**config.mk**
```make
export PLATFORM = ihp-sg13g2
export DESIGN_NAME = waves_nios_nios2_qsys_0_oci_dct_packer
export DESIGN_NICKNAME = d
export VERILOG_FILES = /design/src/rtl/waves_nios_oci_pkg.sv /design/src/rtl/waves_nios_nios2_qsys_0_oci_dct_packer.sv
export SDC_FILE = /design/constraint.sdc
export NUM_CORES = 1
export LEC_CHECK = 0
export BUFFER_PORTS_ARGS = -buffer_cell sg13g2_buf_2
export CORE_MARGIN = 24
export CORE_UTILIZATION = 55
export DETAILED_ROUTE_END_ITERATION = 16
export GPL_TIMING_DRIVEN = 0
export PLACE_DENSITY = 0.82
export SLEW_MARGIN = 5
export SYNTH_ARGS = -nofsm -noshare
export SYNTH_HDL_FRONTEND = slang
export SYNTH_SLANG_ARGS = --single-unit
```
**constraint.sdc**
```tcl
create_clock -name clk -period 1.7 [get_ports clk]
set_input_delay 0 -clock clk [delete_from_list [all_inputs] [get_ports clk]]
set_output_delay 0 -clock clk [all_outputs]
set_load 0.03 [all_outputs]
```
**src/rtl/waves_nios_oci_pkg.sv**
```systemverilog
// Shared constants and types for the Nios II OCI direct-call-trace packer.
// Latency: n/a (package only).
// Backpressure: n/a (package only).
package waves_nios_oci_pkg;

    // ITM frame type nibble
    localparam logic [3:0] ITM_T_DCT  = 4'h1;
    localparam logic [3:0] ITM_T_ADDR = 4'h2;

    // Branch-outcome codes; RSVD is dropped on input and never counted
    localparam logic [1:0] DCT_RSVD      = 2'b00;
    localparam logic [1:0] DCT_TAKEN     = 2'b01;
    localparam logic [1:0] DCT_NOT_TAKEN = 2'b10;
    localparam logic [1:0] DCT_CALL      = 2'b11;

    // COLLECT: codes/flushes accepted; HOLD_ADDR: address frame waits in addr_q
    typedef enum logic {
        COLLECT   = 1'b0,
        HOLD_ADDR = 1'b1
    } dct_state_e;

endpackage

```
**src/rtl/waves_nios_nios2_qsys_0_oci_dct_packer.sv**
```systemverilog
// Packs 2-bit branch-outcome codes into 30-bit DCT frames, plus address frames on flush.
// Latency: 1 cycle from accept edge to itm_valid; address frame follows a partial DCT frame.
// Backpressure: itm held while itm_valid & !itm_ready; in_ready drops until the output slot frees.
// Optional: WAVES_NIOS_OCI_DCT_FRAME_CNT_EN adds a saturating 16-bit consumed-frame counter.
module waves_nios_nios2_qsys_0_oci_dct_packer
    import waves_nios_oci_pkg::*;
#(
    parameter int DCT_CODES = 15,
    parameter int ITM_W     = 38
) (
    input  logic                   clk,
    input  logic                   jrst_n,
    input  logic                   trc_on,
    input  logic                   dct_valid,
    input  logic [1:0]             dct_code,
    input  logic                   flush_valid,
    input  logic [31:0]            flush_addr,
    output logic                   in_ready,
    output logic [2*DCT_CODES-1:0] dct_buffer,
    output logic [3:0]             dct_count,
    output logic [ITM_W-1:0]       itm,
    output logic                   itm_valid,
    input  logic                   itm_ready
`ifdef WAVES_NIOS_OCI_DCT_FRAME_CNT_EN
    ,
    output logic [15:0]            frame_cnt
`endif
);

    localparam int         BUF_W    = 2 * DCT_CODES;
    localparam logic [3:0] FULL_CNT = 4'(DCT_CODES);

    dct_state_e       state_q, state_n;
    logic [31:0]      addr_q, addr_n;
    logic [BUF_W-1:0] buf_n;
    logic [3:0]       cnt_n;
    logic [ITM_W-1:0] itm_n;
    logic             itm_valid_n;

    logic             out_free;
    logic             code_acc;
    logic             flush_acc;
    logic [BUF_W-1:0] app_buf;
    logic [3:0]       app_cnt;

    // Output slot is free when empty or being drained this cycle
    assign out_free  = !itm_valid || itm_ready;
    assign in_ready  = trc_on && (state_q == COLLECT) && out_free;
    assign code_acc  = dct_valid && in_ready && (dct_code != DCT_RSVD);
    assign flush_acc = flush_valid && in_ready;

    // Buffer/count as they stand after appending any code accepted this cycle
    assign app_buf = code_acc ? {dct_buffer[BUF_W-3:0], dct_code} : dct_buffer;
    assign app_cnt = code_acc ? (dct_count + 4'd1) : dct_count;

    // Next-state, buffer and frame-register selection
    always_comb begin
        state_n     = state_q;
        addr_n      = addr_q;
        buf_n       = dct_buffer;
        cnt_n       = dct_count;
        itm_n       = itm;
        itm_valid_n = itm_valid && !itm_ready;

        unique case (state_q)
            COLLECT: begin
                if (flush_acc) begin
                    if (app_cnt == 4'd0) begin
                        // Nothing buffered: the address frame goes straight out
                        itm_n       = ITM_W'({ITM_T_ADDR, 2'b00, flush_addr});
                        itm_valid_n = 1'b1;
                    end else begin
                        // Partial buffer goes first; address waits for the slot
                        itm_n       = ITM_W'({ITM_T_DCT, app_cnt, app_buf});
                        itm_valid_n = 1'b1;
                        buf_n       = '0;
                        cnt_n       = 4'd0;
                        addr_n      = flush_addr;
                        state_n     = HOLD_ADDR;
                    end
                end else if (code_acc) begin
                    if (app_cnt == FULL_CNT) begin
                        // Full buffer ships and clears on the same edge, no bubble
                        itm_n       = ITM_W'({ITM_T_DCT, app_cnt, app_buf});
                        itm_valid_n = 1'b1;
                        buf_n       = '0;
                        cnt_n       = 4'd0;
                    end else begin
                        buf_n = app_buf;
                        cnt_n = app_cnt;
                    end
                end
            end
            HOLD_ADDR: begin
                if (out_free) begin
                    itm_n       = ITM_W'({ITM_T_ADDR, 2'b00, addr_q});
                    itm_valid_n = 1'b1;
                    state_n     = COLLECT;
                end
            end
            default: begin
                state_n = COLLECT;
            end
        endcase
    end

    // State, buffer and frame registers; reset discards everything in flight
    always_ff @(posedge clk or negedge jrst_n) begin
        if (!jrst_n) begin
            state_q    <= COLLECT;
            addr_q     <= 32'd0;
            dct_buffer <= '0;
            dct_count  <= 4'd0;
            itm        <= '0;
            itm_valid  <= 1'b0;
        end else begin
            state_q    <= state_n;
            addr_q     <= addr_n;
            dct_buffer <= buf_n;
            dct_count  <= cnt_n;
            itm        <= itm_n;
            itm_valid  <= itm_valid_n;
        end
    end

`ifdef WAVES_NIOS_OCI_DCT_FRAME_CNT_EN
    // Count consumed frames, sticking at all-ones
    always_ff @(posedge clk or negedge jrst_n) begin
        if (!jrst_n) begin
            frame_cnt <= 16'd0;
        end else if (itm_valid && itm_ready && (frame_cnt != 16'hFFFF)) begin
            frame_cnt <= frame_cnt + 16'd1;
        end
    end
`endif

endmodule

```
# After elaboration in Yosys (flattened, before gate mapping)
# Index checks and enable logic that the tools add are counted.
[classes] mux=25 n_reduce_logical=15 eq_ne=5 n_bitwise=2 n_addsub=1
[ops] op="38-bit 2-to-1 mux" n=4
[ops] op="30-bit 2-to-1 mux" n=5
[ops] op="38-bit one-hot mux with 2 select lines" n=1
[ops] op="36-bit 2-to-1 mux" n=1
[ops] op="4-bit 2-to-1 mux" n=5
[ops] op="3-bit AND reduction" n=3
[ops] op="1-bit 2-to-1 mux" n=7
[ops] op="1-bit logical AND" n=6
[ops] op="4-bit by 1-bit adder with 4-bit output, second input constant" n=1
[ops] op="4-bit == test, second input constant" n=1
[ops] op="4-bit logical NOT" n=1
[ops] op="1-bit one-hot mux with 2 select lines" n=2
[ops] op="2-bit nonzero test" n=2
[ops] op="3-bit by 2-bit inequality test with 1-bit output, second input constant" n=1
[ops] op="3-bit inequality test, second input constant" n=1
[ops] op="1-bit logical NOT" n=2
[ops] op="2-bit by 1-bit inequality test with 1-bit output, second input constant" n=1
[ops] op="2-bit inequality test, second input constant" n=1
[ops] op="1-bit inverter" n=2
[ops] op="1-bit logical OR" n=1
[totals] elab_cells=54 in_bits=40 ff_bits=106

# Longest topological paths before layout
# Gate-level depths: netlist of the first run.
[logic_depth] ltp_word=11 depth_mapped=10 mapped_depth_nobuf=6

# Worst setup path after synthesis of the first run
# No wires, ideal clock.
[synth_path] kind="register to register" start="register itm_valid" end="register itm[10]" stages_incl_launch_ff=10 arrival_time_ps=1199 required_ps=1570 path_buffers=3 synth_period_minus_slack_ps=1329 path_slack_ps=371 path_cell_list="dfrbpq_1 -> nor2b_1 -> buf_2 -> nor2_2 -> nand2_2 -> nor2_1 -> buf_2 -> buf_2 -> a221oi_1 -> o21ai_1"
[synth_via] elab_chain_len=10 word_cells_on_any_way=19 classes_between="eq/ne (4); mux (7); reduce/logical (8)"
[synth_rtl] element="start, declared" line="waves_nios_nios2_qsys_0_oci_dct_packer.sv:22" text="output logic itm_valid,"
[synth_rtl] element="start signal, assigned" line="waves_nios_nios2_qsys_0_oci_dct_packer.sv:122" text="itm_valid <= itm_valid_n;"
[synth_rtl] element="1-bit logical NOT *" line="waves_nios_nios2_qsys_0_oci_dct_packer.sv:47" text="assign out_free = !itm_valid || itm_ready;"
[synth_rtl] element="1-bit logical OR *" line="waves_nios_nios2_qsys_0_oci_dct_packer.sv:47"
[synth_rtl] element="1-bit logical AND *" line="waves_nios_nios2_qsys_0_oci_dct_packer.sv:48" text="assign in_ready = trc_on && (state_q == COLLECT) && out_free;"
[synth_rtl] element="via in_ready" line="waves_nios_nios2_qsys_0_oci_dct_packer.sv:18" text="output logic in_ready,"
[synth_rtl] element="1-bit logical AND (2 in a row)" line="waves_nios_nios2_qsys_0_oci_dct_packer.sv:49" text="assign code_acc = dct_valid && in_ready && (dct_code != DCT_RSVD);"
[synth_rtl] element="4-bit 2-to-1 mux / 30-bit 2-to-1 mux (equally long branches)" line="waves_nios_nios2_qsys_0_oci_dct_packer.sv:54, waves_nios_nios2_qsys_0_oci_dct_packer.sv:53"
[synth_rtl] element="4-bit logical NOT / 38-bit 2-to-1 mux (equally long branches)" line="waves_nios_nios2_qsys_0_oci_dct_packer.sv:68, waves_nios_nios2_qsys_0_oci_dct_packer.sv:82"
[synth_rtl] element="36-bit 2-to-1 mux / 38-bit 2-to-1 mux (equally long branches)" line="waves_nios_nios2_qsys_0_oci_dct_packer.sv:68, waves_nios_nios2_qsys_0_oci_dct_packer.sv:81"
[synth_rtl] element="38-bit 2-to-1 mux" line="waves_nios_nios2_qsys_0_oci_dct_packer.sv:67" text="if (flush_acc) begin"
[synth_rtl] element="38-bit one-hot mux with 2 select lines" line="waves_nios_nios2_qsys_0_oci_dct_packer.sv:65" text="unique case (state_q)"
[synth_rtl] element="end signal, assigned" line="waves_nios_nios2_qsys_0_oci_dct_packer.sv:121" text="itm <= itm_n;"
[synth_rtl] element="end, declared" line="waves_nios_nios2_qsys_0_oci_dct_packer.sv:21" text="output logic [ITM_W-1:0] itm,"
# Mark *: on every way through the listed nets, which the timed path passes. The rest lies on a longest branch. The select of a mux whose other input is x is not followed.
# A chain may end at the register's enable or synchronous reset.

# Final worst setup path of the first run
[layout_path] start="register state_q" end="register itm[24]"
[layout_via] elab_chain_len=10 word_cells_on_any_way=19 classes_between="eq/ne (4); mux (7); bitwise (1); reduce/logical (7)"
[layout_rtl] element="start, declared" line="waves_nios_nios2_qsys_0_oci_dct_packer.sv:33" text="dct_state_e state_q, state_n;"
[layout_rtl] element="start signal, assigned" line="waves_nios_nios2_qsys_0_oci_dct_packer.sv:117" text="state_q <= state_n;"
[layout_rtl] element="1-bit inverter (no line)"
[layout_rtl] element="1-bit logical AND (2 in a row)" line="waves_nios_nios2_qsys_0_oci_dct_packer.sv:48"
[layout_rtl] element="1-bit logical AND (2 in a row)" line="waves_nios_nios2_qsys_0_oci_dct_packer.sv:49"
[layout_rtl] element="4-bit 2-to-1 mux / 30-bit 2-to-1 mux (equally long branches)" line="waves_nios_nios2_qsys_0_oci_dct_packer.sv:54, waves_nios_nios2_qsys_0_oci_dct_packer.sv:53"
[layout_rtl] element="4-bit logical NOT / 38-bit 2-to-1 mux (equally long branches)" line="waves_nios_nios2_qsys_0_oci_dct_packer.sv:68, waves_nios_nios2_qsys_0_oci_dct_packer.sv:82"
[layout_rtl] element="36-bit 2-to-1 mux / 38-bit 2-to-1 mux (equally long branches)" line="waves_nios_nios2_qsys_0_oci_dct_packer.sv:68, waves_nios_nios2_qsys_0_oci_dct_packer.sv:81"
[layout_rtl] element="38-bit 2-to-1 mux" line="waves_nios_nios2_qsys_0_oci_dct_packer.sv:67"
[layout_rtl] element="38-bit one-hot mux with 2 select lines" line="waves_nios_nios2_qsys_0_oci_dct_packer.sv:65"
# Parallel ways exist; a longest one is shown, timed or not. The select of a mux whose other input is x is not followed.

==> results of run 1 <==
## kinds of logic after synthesis
family	after synthesis
xor gates and xnor gates	2
DFF	104
muxes	32
buffers and inverters	84
and+or+nand+nor	139
AOI/OAI and AO/OA	146
other	1
## per-stage QoR
| step | total power, mW | hold slack [ps] | area [um^2] | setup slack [ps] | std cells |
|---|---|---|---|---|---|
| after floorplan | 7.06 | 95.6 | 9310 | 371 | 509 |
| after global placement | 8.10 | 179 | 10300 | 205 | 620 |
| after detailed placement | 8.31 | 191 | 10700 | -42.4 | 670 |
| after CTS | 9.72 | 25.7 | 11700 | 12.3 | 732 |
| after global routing | 10.2 | 27.4 | 11800 | -14.1 | 739 |
| final | 9.75 | 34.2 | 11800 | 94.5 | 739 |
## sequential cells by signal (all words and copies together) (netlist names)
register    flops
itm            36
dct_count       4
dct_buffer     30
itm_valid       1
state_q         1
addr_q         32
## worst max-delay path by stage
stage	from	cells after the start	slack [ps]	endpoint
after floorplan	itm_valid	9	370	itm[10]
after global placement	jrst_n	1	200	addr_q[7]
after detailed placement	state_q	11	-40	itm[19]
after CTS	state_q	10	10	itm[4]
after global routing	state_q	11	-10	itm[27]
final	state_q	11	90	itm[24]
## synthesized netlist by cell type
cell type and number:
and3_1 30, nor3_1 7, or3_1 1, mux2_1 32, nand2b_1 2, dfrbpq_1 104, inv_1 38, nand3_1 10
tielo 1, buf_2 19, and2_1 3, a21oi_1 34, nand2b_2 1, a22oi_1 4, buf_4 6, nor2_1 36
buf_1 10, xnor2_1 2, nor2b_1 1, nor4_2 1, nor4_1 1, a221oi_1 31, a21o_1 2, nor2_2 2
nand4_1 2, nand2_2 1, nor3_2 2, nand2_1 38, buf_8 11, nand3b_1 1, o21ai_1 75
## per-layer routing
layer	up-vias	part of all wire, %	track usage [%]	routed length [um]
Metal1	2321	-	-	-
Metal2	2243	52	25.6	12000
Metal3	202	43	14.8	9850
Metal4	0	4.7	0.215	1080
Metal5	-	0	0	0
## power groups by stage
stage | sequential, mW | clock [mW] | combinational [mW]
final | 5.28 | 1.34 | 3.13
after global routing | 5.36 | 1.44 | 3.39
after CTS | 5.27 | 1.35 | 3.10
after detailed placement | 5.30 | 0 | 3.01
after global placement | 5.25 | 0 | 2.85
after floorplan | 5.80 | 0 | 1.27
## repair_timing
| action | CTS | global route |
|---|---|---|
| endpoints found under the setup margin | 56 | 73 |
| setup buffers | 2 | 7 |
| hold endpoints to repair | 68 | 0 |
| hold buffers | 35 | 0 |
| pin swaps | 0 | 5 |
| gates resized for setup | 7 | 19 |
## layout by cell type (no fill, tap or decap), drive strengths merged
cell type / instances
o21ai: 75
nand3b: 1
nor3: 9
nor4: 2
nand4: 2
tielo: 2
xnor2: 2
a21o: 2
and2: 3
nand2b: 3
dlygate4sd3: 35
a22oi: 4
nand2: 39
and3: 30
buf: 233
mux2: 32
dfrbpq: 104
nor2: 38
a221oi: 31
inv: 46
or3: 1
a21oi: 34
nand3: 10
nor2b: 1
## area by class of cell
type,instances,area [um^2]
Clock inverter,8,43.5
Sequential cell,104,5090
Buffer,46,591
Multi-Input combinational cell,319,3430
Tie cell,2,14.5
Fill cell,704,4330
Timing Repair Buffer,205,2070
Clock buffer,17,392
Inverter,38,207
==> flow_metrics.py, run 1 <==
metrics = {
    "status": {
        "status": "complete, but fails checks",
        "failed_checks": "max-fanout violations",
    },
    "clock_tree": {
        "clkSinkCount": 104,
        "cts_max_level": 4,
        "clkLatencyLatePin_ps": 340,
        "numCtsBuffers": 17,
        "cts.clk_slew.worst_paths_ps": 40,
        "clockBufferDepth": 2,
        "ctsRootBufferMaster": "buf_4",
        "cts_tree": "done",
    },
    "setup_path": {
        "crit_family": "buffers and inverters",
        "worstPathCellList": "buf_8, nand2b_2, nor2_2, nand2_2, nor2_1, buf_2, buf_2, buf_2, buf_2, a221oi_1, o21ai_1",
        "crit_slowest_cell": "dfrbpq_1",
        "r2r_slack_ps": 90,
        "timing.rr.end": "itm[24]",
        "crit_path_start_kind": "flip-flop",
        "critPathCaptureType": "flip-flop",
        "crit_top_cell": "buf_2",
        "rr_worst_depth": 11,
        "cp.required_ps": 1910,
        "r2r_start": "state_q",
        "crit_buf_inv": 5,
        "worstSetupPathType": "flip-flop to flip-flop",
        "max_stage_delay_ps": 180,
        "arrival_ps": 1820,
        "path_max_fanout": 8,
    },
    "pwr": {
        "p_clk_share_pct": 13.8,
        "combPwrFrac_pct": 32.1,
        "ir_worst_vdd_uv": 8350,
        "power_frac_seq_pct": 54.2,
        "switching_share_pct": 30.3,
        "p_leak_nw": 364,
        "powerDensity_nw_per_um2": 823,
        "p_int_mw": 6.79,
        "switchingPower_mw": 2.96,
    },
    "yosys": {
        "synth-simple-area-share_pct": 13.8,
        "synth_xor_area_share_pct": 0.312,
        "synthTopCellsByArea": "dfrbpq_1 55%, o21ai_1 7.3%, mux2_1 6.2%",
        "synth_seq_cells": 104,
        "synth_area_um2": 9300,
        "syn_area_per_cell_um2": 18.3,
        "synthCells": 508,
        "ys_warn_count": 1,
        "synth_mux_area_share_pct": 6.24,
        "synth_comb_area_leader": "compound AO/OA/AOI/OAI gates",
        "yosysSeqAreaShare_pct": 54.8,
        "synth_top_area_share_pct": 54.8,
        "synth_area_leader_cell": "dfrbpq_1",
        "netlist-cell-type-count": 31,
        "synth_compound_area_share_pct": 16.2,
    },
    "cells_and_area": {
        "drive_gt1_share_pct": 26.7,
        "final_net_count": 773,
        "fin_util_pct": 73.2,
        "syn_to_final_growth_pct": 27.3,
        "diodes": 0,
    },
    "route": {
        "drc": 0,
        "postRouteAntennaNets": 0,
        "wirelength_um": 22900,
        "viasPerCell": 6.45,
        "first_pass_iters": 5,
        "vias": 4766,
        "drt-initial-drc-count": 400,
        "wire_per_inst_um": 31.0,
    },
    "grt": {
        "grt_pass1_vias": 4892,
        "antenna_found_initial": 0,
        "grt.overflow.total": 0,
        "grt_max_degree": 17,
        "grt_use_total_pct": 9.85,
        "grt_pass1_wl_um": 34900,
    },
    "timing": {
        "tns_ps": 0,
        "post-route-period-util_pct": 94.4,
        "drv_fanout": 1,
        "report.final.slew_viol_count": 0,
        "finalSetupViolations": 0,
        "clock_skew_ps": 6.02,
        "finalHoldViolCount": 0,
        "relSlewSlack_pct": 89.1,
        "min_period_ps": 1610,
        "fmax_mhz": 623,
        "worstMarginPinSlew_ps": 273,
    },
    "die": {
        "die_area_um2": 31700,
        "start_util_pct": 57.6,
        "io_pins": 114,
        "rows": 33,
        "die_height_um": 178,
        "die_width_um": 178,
        "core-area_um2": 16200,
        "tap_cells": 0,
    },
    "place": {
        "port_buffers": 111,
        "routabilityCongestion": 0.543,
        "dp_hpwl_um": 17600,
    },
    "flow_run": {
        "maxCapViolCount": 0,
    },
    "min_path": {
        "hold_path.class": "input pin to asynchronous set/reset pin",
    },
}
No activity file was read; power rests on OpenSTA's default activity.
==> run 2: changes to the inputs <==
==> constraint.sdc (replaced) <==
create_clock -name clk -period 1.7 [get_ports clk]
set_input_delay 0.17 -clock clk [delete_from_list [all_inputs] [get_ports clk]]
set_output_delay 0.17 -clock clk [all_outputs]
set_load 0.03 [all_outputs]
==> run 2 against run 1 <==
Compared with the run above: critical endpoint is now itm[21]; maximum frequency shrank 1.5%; core utilization shrank 2.4 points; largest power group unchanged; the run still ends with max-fanout violations unresolved; global-route usage shrank 0.18 points; wire length shrank 1.5%.
==> flow_metrics.py, run 2 (synthesis gave the netlist of run 1 again) <==
metrics = {
    "status": {
        "status": "complete, but fails checks",
        "failed_checks": "max-fanout violations",
    },
    "route": {
        "wl_metal3_um": 9770,
        "first_pass_iters": 5,
        "wl_metal4_um": 974,
        "postRouteAntennaNets": 0,
        "wire_per_inst_um": 31.6,
        "viasPerCell": 6.53,
        "vias": 4667,
        "wirelength_um": 22600,
        "drc": 0,
        "drt-initial-drc-count": 383,
        "metal2_length_um": 11800,
    },
    "cells_and_area": {
        "top_register": "itm",
        "diodes": 0,
        "final_net_count": 749,
        "layout_commonest_cell": "buf_2",
        "largest_reg_flops": 36,
        "fin_util_pct": 70.8,
        "syn_to_final_growth_pct": 23.0,
        "top_regs": "itm: 36 flops, addr_q: 32 flops, dct_buffer: 30 flops",
        "drive_gt1_share_pct": 27.4,
        "mostFrequentLayoutCells": "150 x buf_2, 104 x dfrbpq_1, 75 x o21ai_1",
        "fill_cells": 736,
    },
    "die": {
        "die_width_um": 178,
        "die_area_um2": 31700,
        "start_util_pct": 57.6,
        "die_height_um": 178,
        "rows": 33,
        "io_pins": 114,
        "core-area_um2": 16200,
        "tap_cells": 0,
    },
    "clock_tree": {
        "ctsRootBufferMaster": "buf_4",
        "cts_tree": "done",
        "cts.clk_slew.worst_paths_ps": 40,
        "numCtsBuffers": 17,
        "cts_max_level": 4,
        "clkLatencyLatePin_ps": 340,
        "clockBufferDepth": 2,
        "clkSinkCount": 104,
    },
    "timing": {
        "finalSetupViolations": 0,
        "layout_setup_ws_ps": 69.5,
        "post-route-period-util_pct": 95.9,
        "min_period_ps": 1630,
        "drv_fanout": 1,
        "relSlewSlack_pct": 89.1,
        "clock_skew_ps": 5.66,
        "worstMarginPinSlew_ps": 274,
        "report.final.slew_viol_count": 0,
        "fmax_mhz": 613,
        "finalHoldViolCount": 0,
    },
    "grt": {
        "antenna_found_initial": 0,
        "grt_pass1_wl_um": 34200,
        "grt_max_degree": 17,
        "grt_pass1_vias": 4738,
        "grt_use_total_pct": 9.67,
        "grt.overflow.total": 0,
    },
    "setup_path": {
        "crit_path_start_kind": "flip-flop",
        "critPathCaptureType": "flip-flop",
        "crit_family": "simple AND/OR/NAND/NOR gates",
        "cp.required_ps": 1910,
        "max_stage_delay_ps": 180,
        "path_max_fanout": 8,
        "crit_top_cell": "buf_8",
        "worstSetupPathType": "flip-flop to flip-flop",
        "crit_slowest_cell": "dfrbpq_1",
        "arrival_ps": 1840,
        "crit_buf_inv": 5,
        "worstPathCellList": "buf_8, nand2b_2, or3_1, buf_4, a22oi_1, nand2b_1, buf_8, buf_8, buf_1, nor2_1, o21ai_1",
    },
    "min_path": {
        "hold_path.class": "input pin to flip-flop",
    },
    "place": {
        "routabilityCongestion": 0.543,
        "port_buffers": 111,
        "dpl_worst_slack_ps": -42.4,
        "dp_hpwl_um": 17600,
    },
    "flow_run": {
        "maxCapViolCount": 0,
    },
    "pwr": {
        "p_int_mw": 6.76,
        "power.total_mw": 9.70,
        "p_clk_share_pct": 13.8,
        "powerDensity_nw_per_um2": 848,
        "switchingPower_mw": 2.94,
        "combPwrFrac_pct": 31.8,
        "p_leak_nw": 378,
        "switching_share_pct": 30.3,
        "power_frac_seq_pct": 54.4,
        "ir_worst_vdd_uv": 8070,
    },
}
-- run 2: changes by cell type in the layout (fill, tap and decap cells not counted) --
cell and delta:
buf_2 -1, dlygate4sd3_1 -24, buf_1 +1
-- run 2: path summary, 6_finish.rpt --
kind	end	startpoint	cells after the start	slack [ps]
min in group asynchronous	itm[25]	jrst_n	2	210
min	dct_buffer[1]	dct_code[1]	3	20
max reg2reg	itm[21]	state_q	11	70
min reg2reg	itm[35]	itm[35]	2	290
max	itm[21]	state_q	11	70
max in group asynchronous	dct_buffer[7]	jrst_n	5	790
-- run 2: what timing repair did --
item,CTS,global route
hold buffers,0,11
pin swaps,0,5
resized for setup,7,18
setup buffers,2,7
hold endpoints to repair,0,11
endpoints found under the setup margin,56,73
-- run 2: power groups by stage --
stage               registers (mW)  logic (mW)  clock network [mW]
floorplan                     5.80        1.27                   0
global placement              5.25        2.85                   0
detailed placement            5.30        3.01                   0
CTS                           5.27        3.05                1.35
global route                  5.36        3.34                1.45
finish                        5.28        3.08                1.34
-- run 2: per-stage QoR --
step	TNS (ps)	area, um^2	cells	hold slack, ps
2_1_floorplan	0	9310	509	266
3_3_place_gp	0	10300	620	275
3_5_place_dp	-620	10700	670	280
4_1_cts	0	11200	697	7.79
5_1_grt	-56.4	11400	715	-3.99
6_report	0	11400	715	16.5
-- run 2: per-layer routing --
| layer | track usage, % | share of wire [%] | vias up |
|---|---|---|---|
| Metal1 | - | - | 2274 |
| Metal5 | 0 | 0.040 | - |
| Metal4 | 0.244 | 4.3 | 4 |
| Metal2 | 25.0 | 52 | 2202 |
| Metal3 | 14.6 | 43 | 187 |
-- run 2: tightest hold or removal path, stage by stage --
cell     delay (ps)
buf_2            70
nand2_1          40
o21ai_1          40
-- run 2: area by class of cell --
type	instances	area, um^2	area share [%]
inverters	38	207	1.81
plain buffers	46	591	5.17
flip-flops and latches	104	5090	44.5
clock buffers	17	392	3.42
repair buffers	181	1670	14.6
tie cells	2	14.5	0.127
clock inverters	8	43.5	0.380
multi-input cells	319	3430	30.0
==> run 3: changes to the inputs <==
--- a/config.mk
+++ b/config.mk
@@ -7,11 +7,11 @@
 export LEC_CHECK = 0
 export BUFFER_PORTS_ARGS = -buffer_cell sg13g2_buf_2
 export CORE_MARGIN = 24
-export CORE_UTILIZATION = 55
+export CORE_UTILIZATION = 60
 export DETAILED_ROUTE_END_ITERATION = 16
 export GPL_TIMING_DRIVEN = 0
-export PLACE_DENSITY = 0.82
-export SLEW_MARGIN = 5
+export PLACE_DENSITY = 0.88
+export SLEW_MARGIN = 10
 export SYNTH_ARGS = -nofsm -noshare
 export SYNTH_HDL_FRONTEND = slang
 export SYNTH_SLANG_ARGS = --single-unit
==> constraint.sdc (replaced) <==
create_clock -name clk -period 1.96 [get_ports clk]
set_input_delay 0.196 -clock clk [delete_from_list [all_inputs] [get_ports clk]]
set_output_delay 0.196 -clock clk [all_outputs]
set_load 0.03 [all_outputs]
==> run 3 against run 2 <==
Compared with the run above: the flow still finishes with violations (max-fanout violations); via count is 2.6% lower; clock skew is 3.3 ps lower; worst setup slack better by 140 ps; critical path type unchanged; highest routed layer unchanged.
==> flow_metrics.py, run 3 (synthesis gave the netlist of run 1 again) <==
metrics = {
    "cells_and_area": {
        "final_net_count": 731,
        "fill_cells": 670,
        "top_regs": "itm: 36 flops, addr_q: 32 flops, dct_buffer: 30 flops",
        "diodes": 0,
        "top_register": "itm",
        "seqCellArea_um2": 5090,
        "layout_commonest_cell": "buf_2",
        "largest_reg_flops": 36,
        "multiInputGateArea_um2": 3400,
        "syn_to_final_growth_pct": 19.6,
        "drive_gt1_share_pct": 24.5,
        "mostFrequentLayoutCells": "130 x buf_2, 104 x dfrbpq_1, 75 x o21ai_1",
    },
    "clock_tree": {
        "cts_tree": "done",
        "hold_buffers": 0,
        "clockBufferDepth": 2,
        "numCtsBuffers": 17,
        "cts_resized": 0,
        "clkLatencyLatePin_ps": 340,
        "clkSinkCount": 104,
        "ctsRootBufferMaster": "buf_4",
        "cts.clk_slew.worst_paths_ps": 40,
        "cts_setup_buffers": 0,
        "cts_max_level": 4,
    },
    "route": {
        "metal2_length_um": 11100,
        "drc": 0,
        "wirelength_um": 22000,
        "postRouteAntennaNets": 0,
        "wl_metal3_um": 9670,
        "drt-initial-drc-count": 305,
        "wire_per_inst_um": 31.5,
        "vias": 4544,
        "wl_metal4_um": 1150,
        "first_pass_iters": 5,
        "top_layer": "Metal5",
        "viasPerCell": 6.52,
    },
    "timing": {
        "post-route-period-util_pct": 89.2,
        "rsz0062_at_grt": "no",
        "layout_setup_ws_ps": 211,
        "finalSetupViolations": 0,
        "tns_ps": 0,
        "finalHoldViolCount": 0,
        "report.final.slew_viol_count": 0,
        "clock_skew_ps": 2.33,
        "min_period_ps": 1750,
        "fmax_mhz": 572,
        "worstMarginPinSlew_ps": 319,
        "drv_fanout": 1,
        "relSlewSlack_pct": 87.3,
    },
    "die": {
        "tap_cells": 0,
        "die_area_um2": 29800,
        "die_height_um": 173,
        "io_pins": 114,
        "core-area_um2": 15000,
        "start_util_pct": 61.9,
        "die_width_um": 173,
        "rows": 32,
    },
    "setup_path": {
        "crit_slowest_cell": "nor3_1",
        "max_stage_delay_ps": 210,
        "crit_path_start_kind": "flip-flop",
        "critical_path.endpoint": "itm[16]",
        "worstPathCellList": "buf_2, buf_1, inv_1, nor3_1, a21oi_1, buf_4, buf_1, buf_1, buf_1, a21oi_1, o21ai_1",
        "path_max_fanout": 8,
        "crit_start": "dct_count[1]",
        "crit_top_cell": "buf_1",
        "arrival_ps": 1970,
        "r2r_slack_ps": 210,
        "rr_worst_depth": 11,
        "worstSetupPathType": "flip-flop to flip-flop",
        "timing.rr.end": "itm[16]",
        "critPathCaptureType": "flip-flop",
        "cp.required_ps": 2180,
        "r2r_start": "dct_count[1]",
    },
    "pwr": {
        "p_clk_share_pct": 13.8,
        "switchingPower_mw": 2.49,
        "combPwrFrac_pct": 31.1,
        "powerDensity_nw_per_um2": 746,
        "p_int_mw": 5.81,
        "ir_worst_vdd_uv": 12000,
        "power_frac_seq_pct": 55.2,
        "switching_share_pct": 30.0,
        "p_leak_nw": 321,
    },
    "grt": {
        "antenna_found_initial": 0,
        "grt_max_degree": 17,
        "grt.overflow.total": 0,
        "grt_pass1_vias": 4565,
        "grt_use_total_pct": 9.96,
        "grt_pass1_wl_um": 32900,
    },
    "status": {
        "failed_checks": "max-fanout violations",
        "status": "complete, but fails checks",
    },
    "place": {
        "dpl_worst_slack_ps": 232,
        "routabilityCongestion": 0.517,
        "dp_hpwl_um": 17500,
        "port_buffers": 111,
    },
    "min_path": {
        "hold_path.class": "input pin to flip-flop",
    },
    "flow_run": {
        "maxCapViolCount": 0,
    },
}
-- run 3: metrics by stage --
stage               utilization (%)  hold WS [ps]  total power, mW  instances  cell area [um^2]
floorplan                         -           292             6.13        509              9310
global placement               68.6           279             7.01        620             10300
detailed placement             71.1           299             7.19        672             10700
CTS                            74.0          23.7             8.33        697             11100
global route                   74.0          18.5             8.68        697             11100
finish                         74.0          31.6             8.31        697             11100
-- run 3: routing by layer --
layer   up-vias  GRT usage [%]
Metal2     2108           25.9
Metal1     2239              -
Metal4        3          0.169
Metal3      194           15.0
Metal5        -              0
-- run 3: final cells by class --
type                            instances  share of cell area [%]
Buffer                                 46                    5.31
Sequential cell                       104                    45.8
Timing Repair Buffer                  163                    12.4
Clock buffer                           17                    3.52
Inverter                               38                    1.86
Multi-Input combinational cell        319                    30.6
Tie cell                                2                   0.130
Clock inverter                          8                   0.391
-- run 3: power groups by stage --
stage | registers, mW | logic (mW) | clock network [mW]
global route | 4.66 | 2.79 | 1.23
finish | 4.59 | 2.58 | 1.14
floorplan | 5.03 | 1.10 | 0
CTS | 4.58 | 2.60 | 1.15
detailed placement | 4.60 | 2.58 | 0
global placement | 4.56 | 2.45 | 0
-- run 3: worst min path at each step --
stage / slack [ps] / depth (start not counted) / from / end
after floorplan: 290 / 0 / jrst_n / addr_q[0]
after global placement: 280 / 2 / itm[35] / itm[35]
after detailed placement: 300 / 2 / itm[34] / itm[34]
after CTS: 20 / 3 / dct_code[1] / dct_buffer[1]
after global routing: 20 / 3 / dct_code[1] / dct_buffer[1]
final: 30 / 3 / dct_code[1] / dct_buffer[1]
-- run 3: critical path: cells and delay by family, from the launching register on --
kind	cells	cell delay [ps]
buf+inv	7	910
flops	1	190
simple gates	1	210
compound gates	3	300
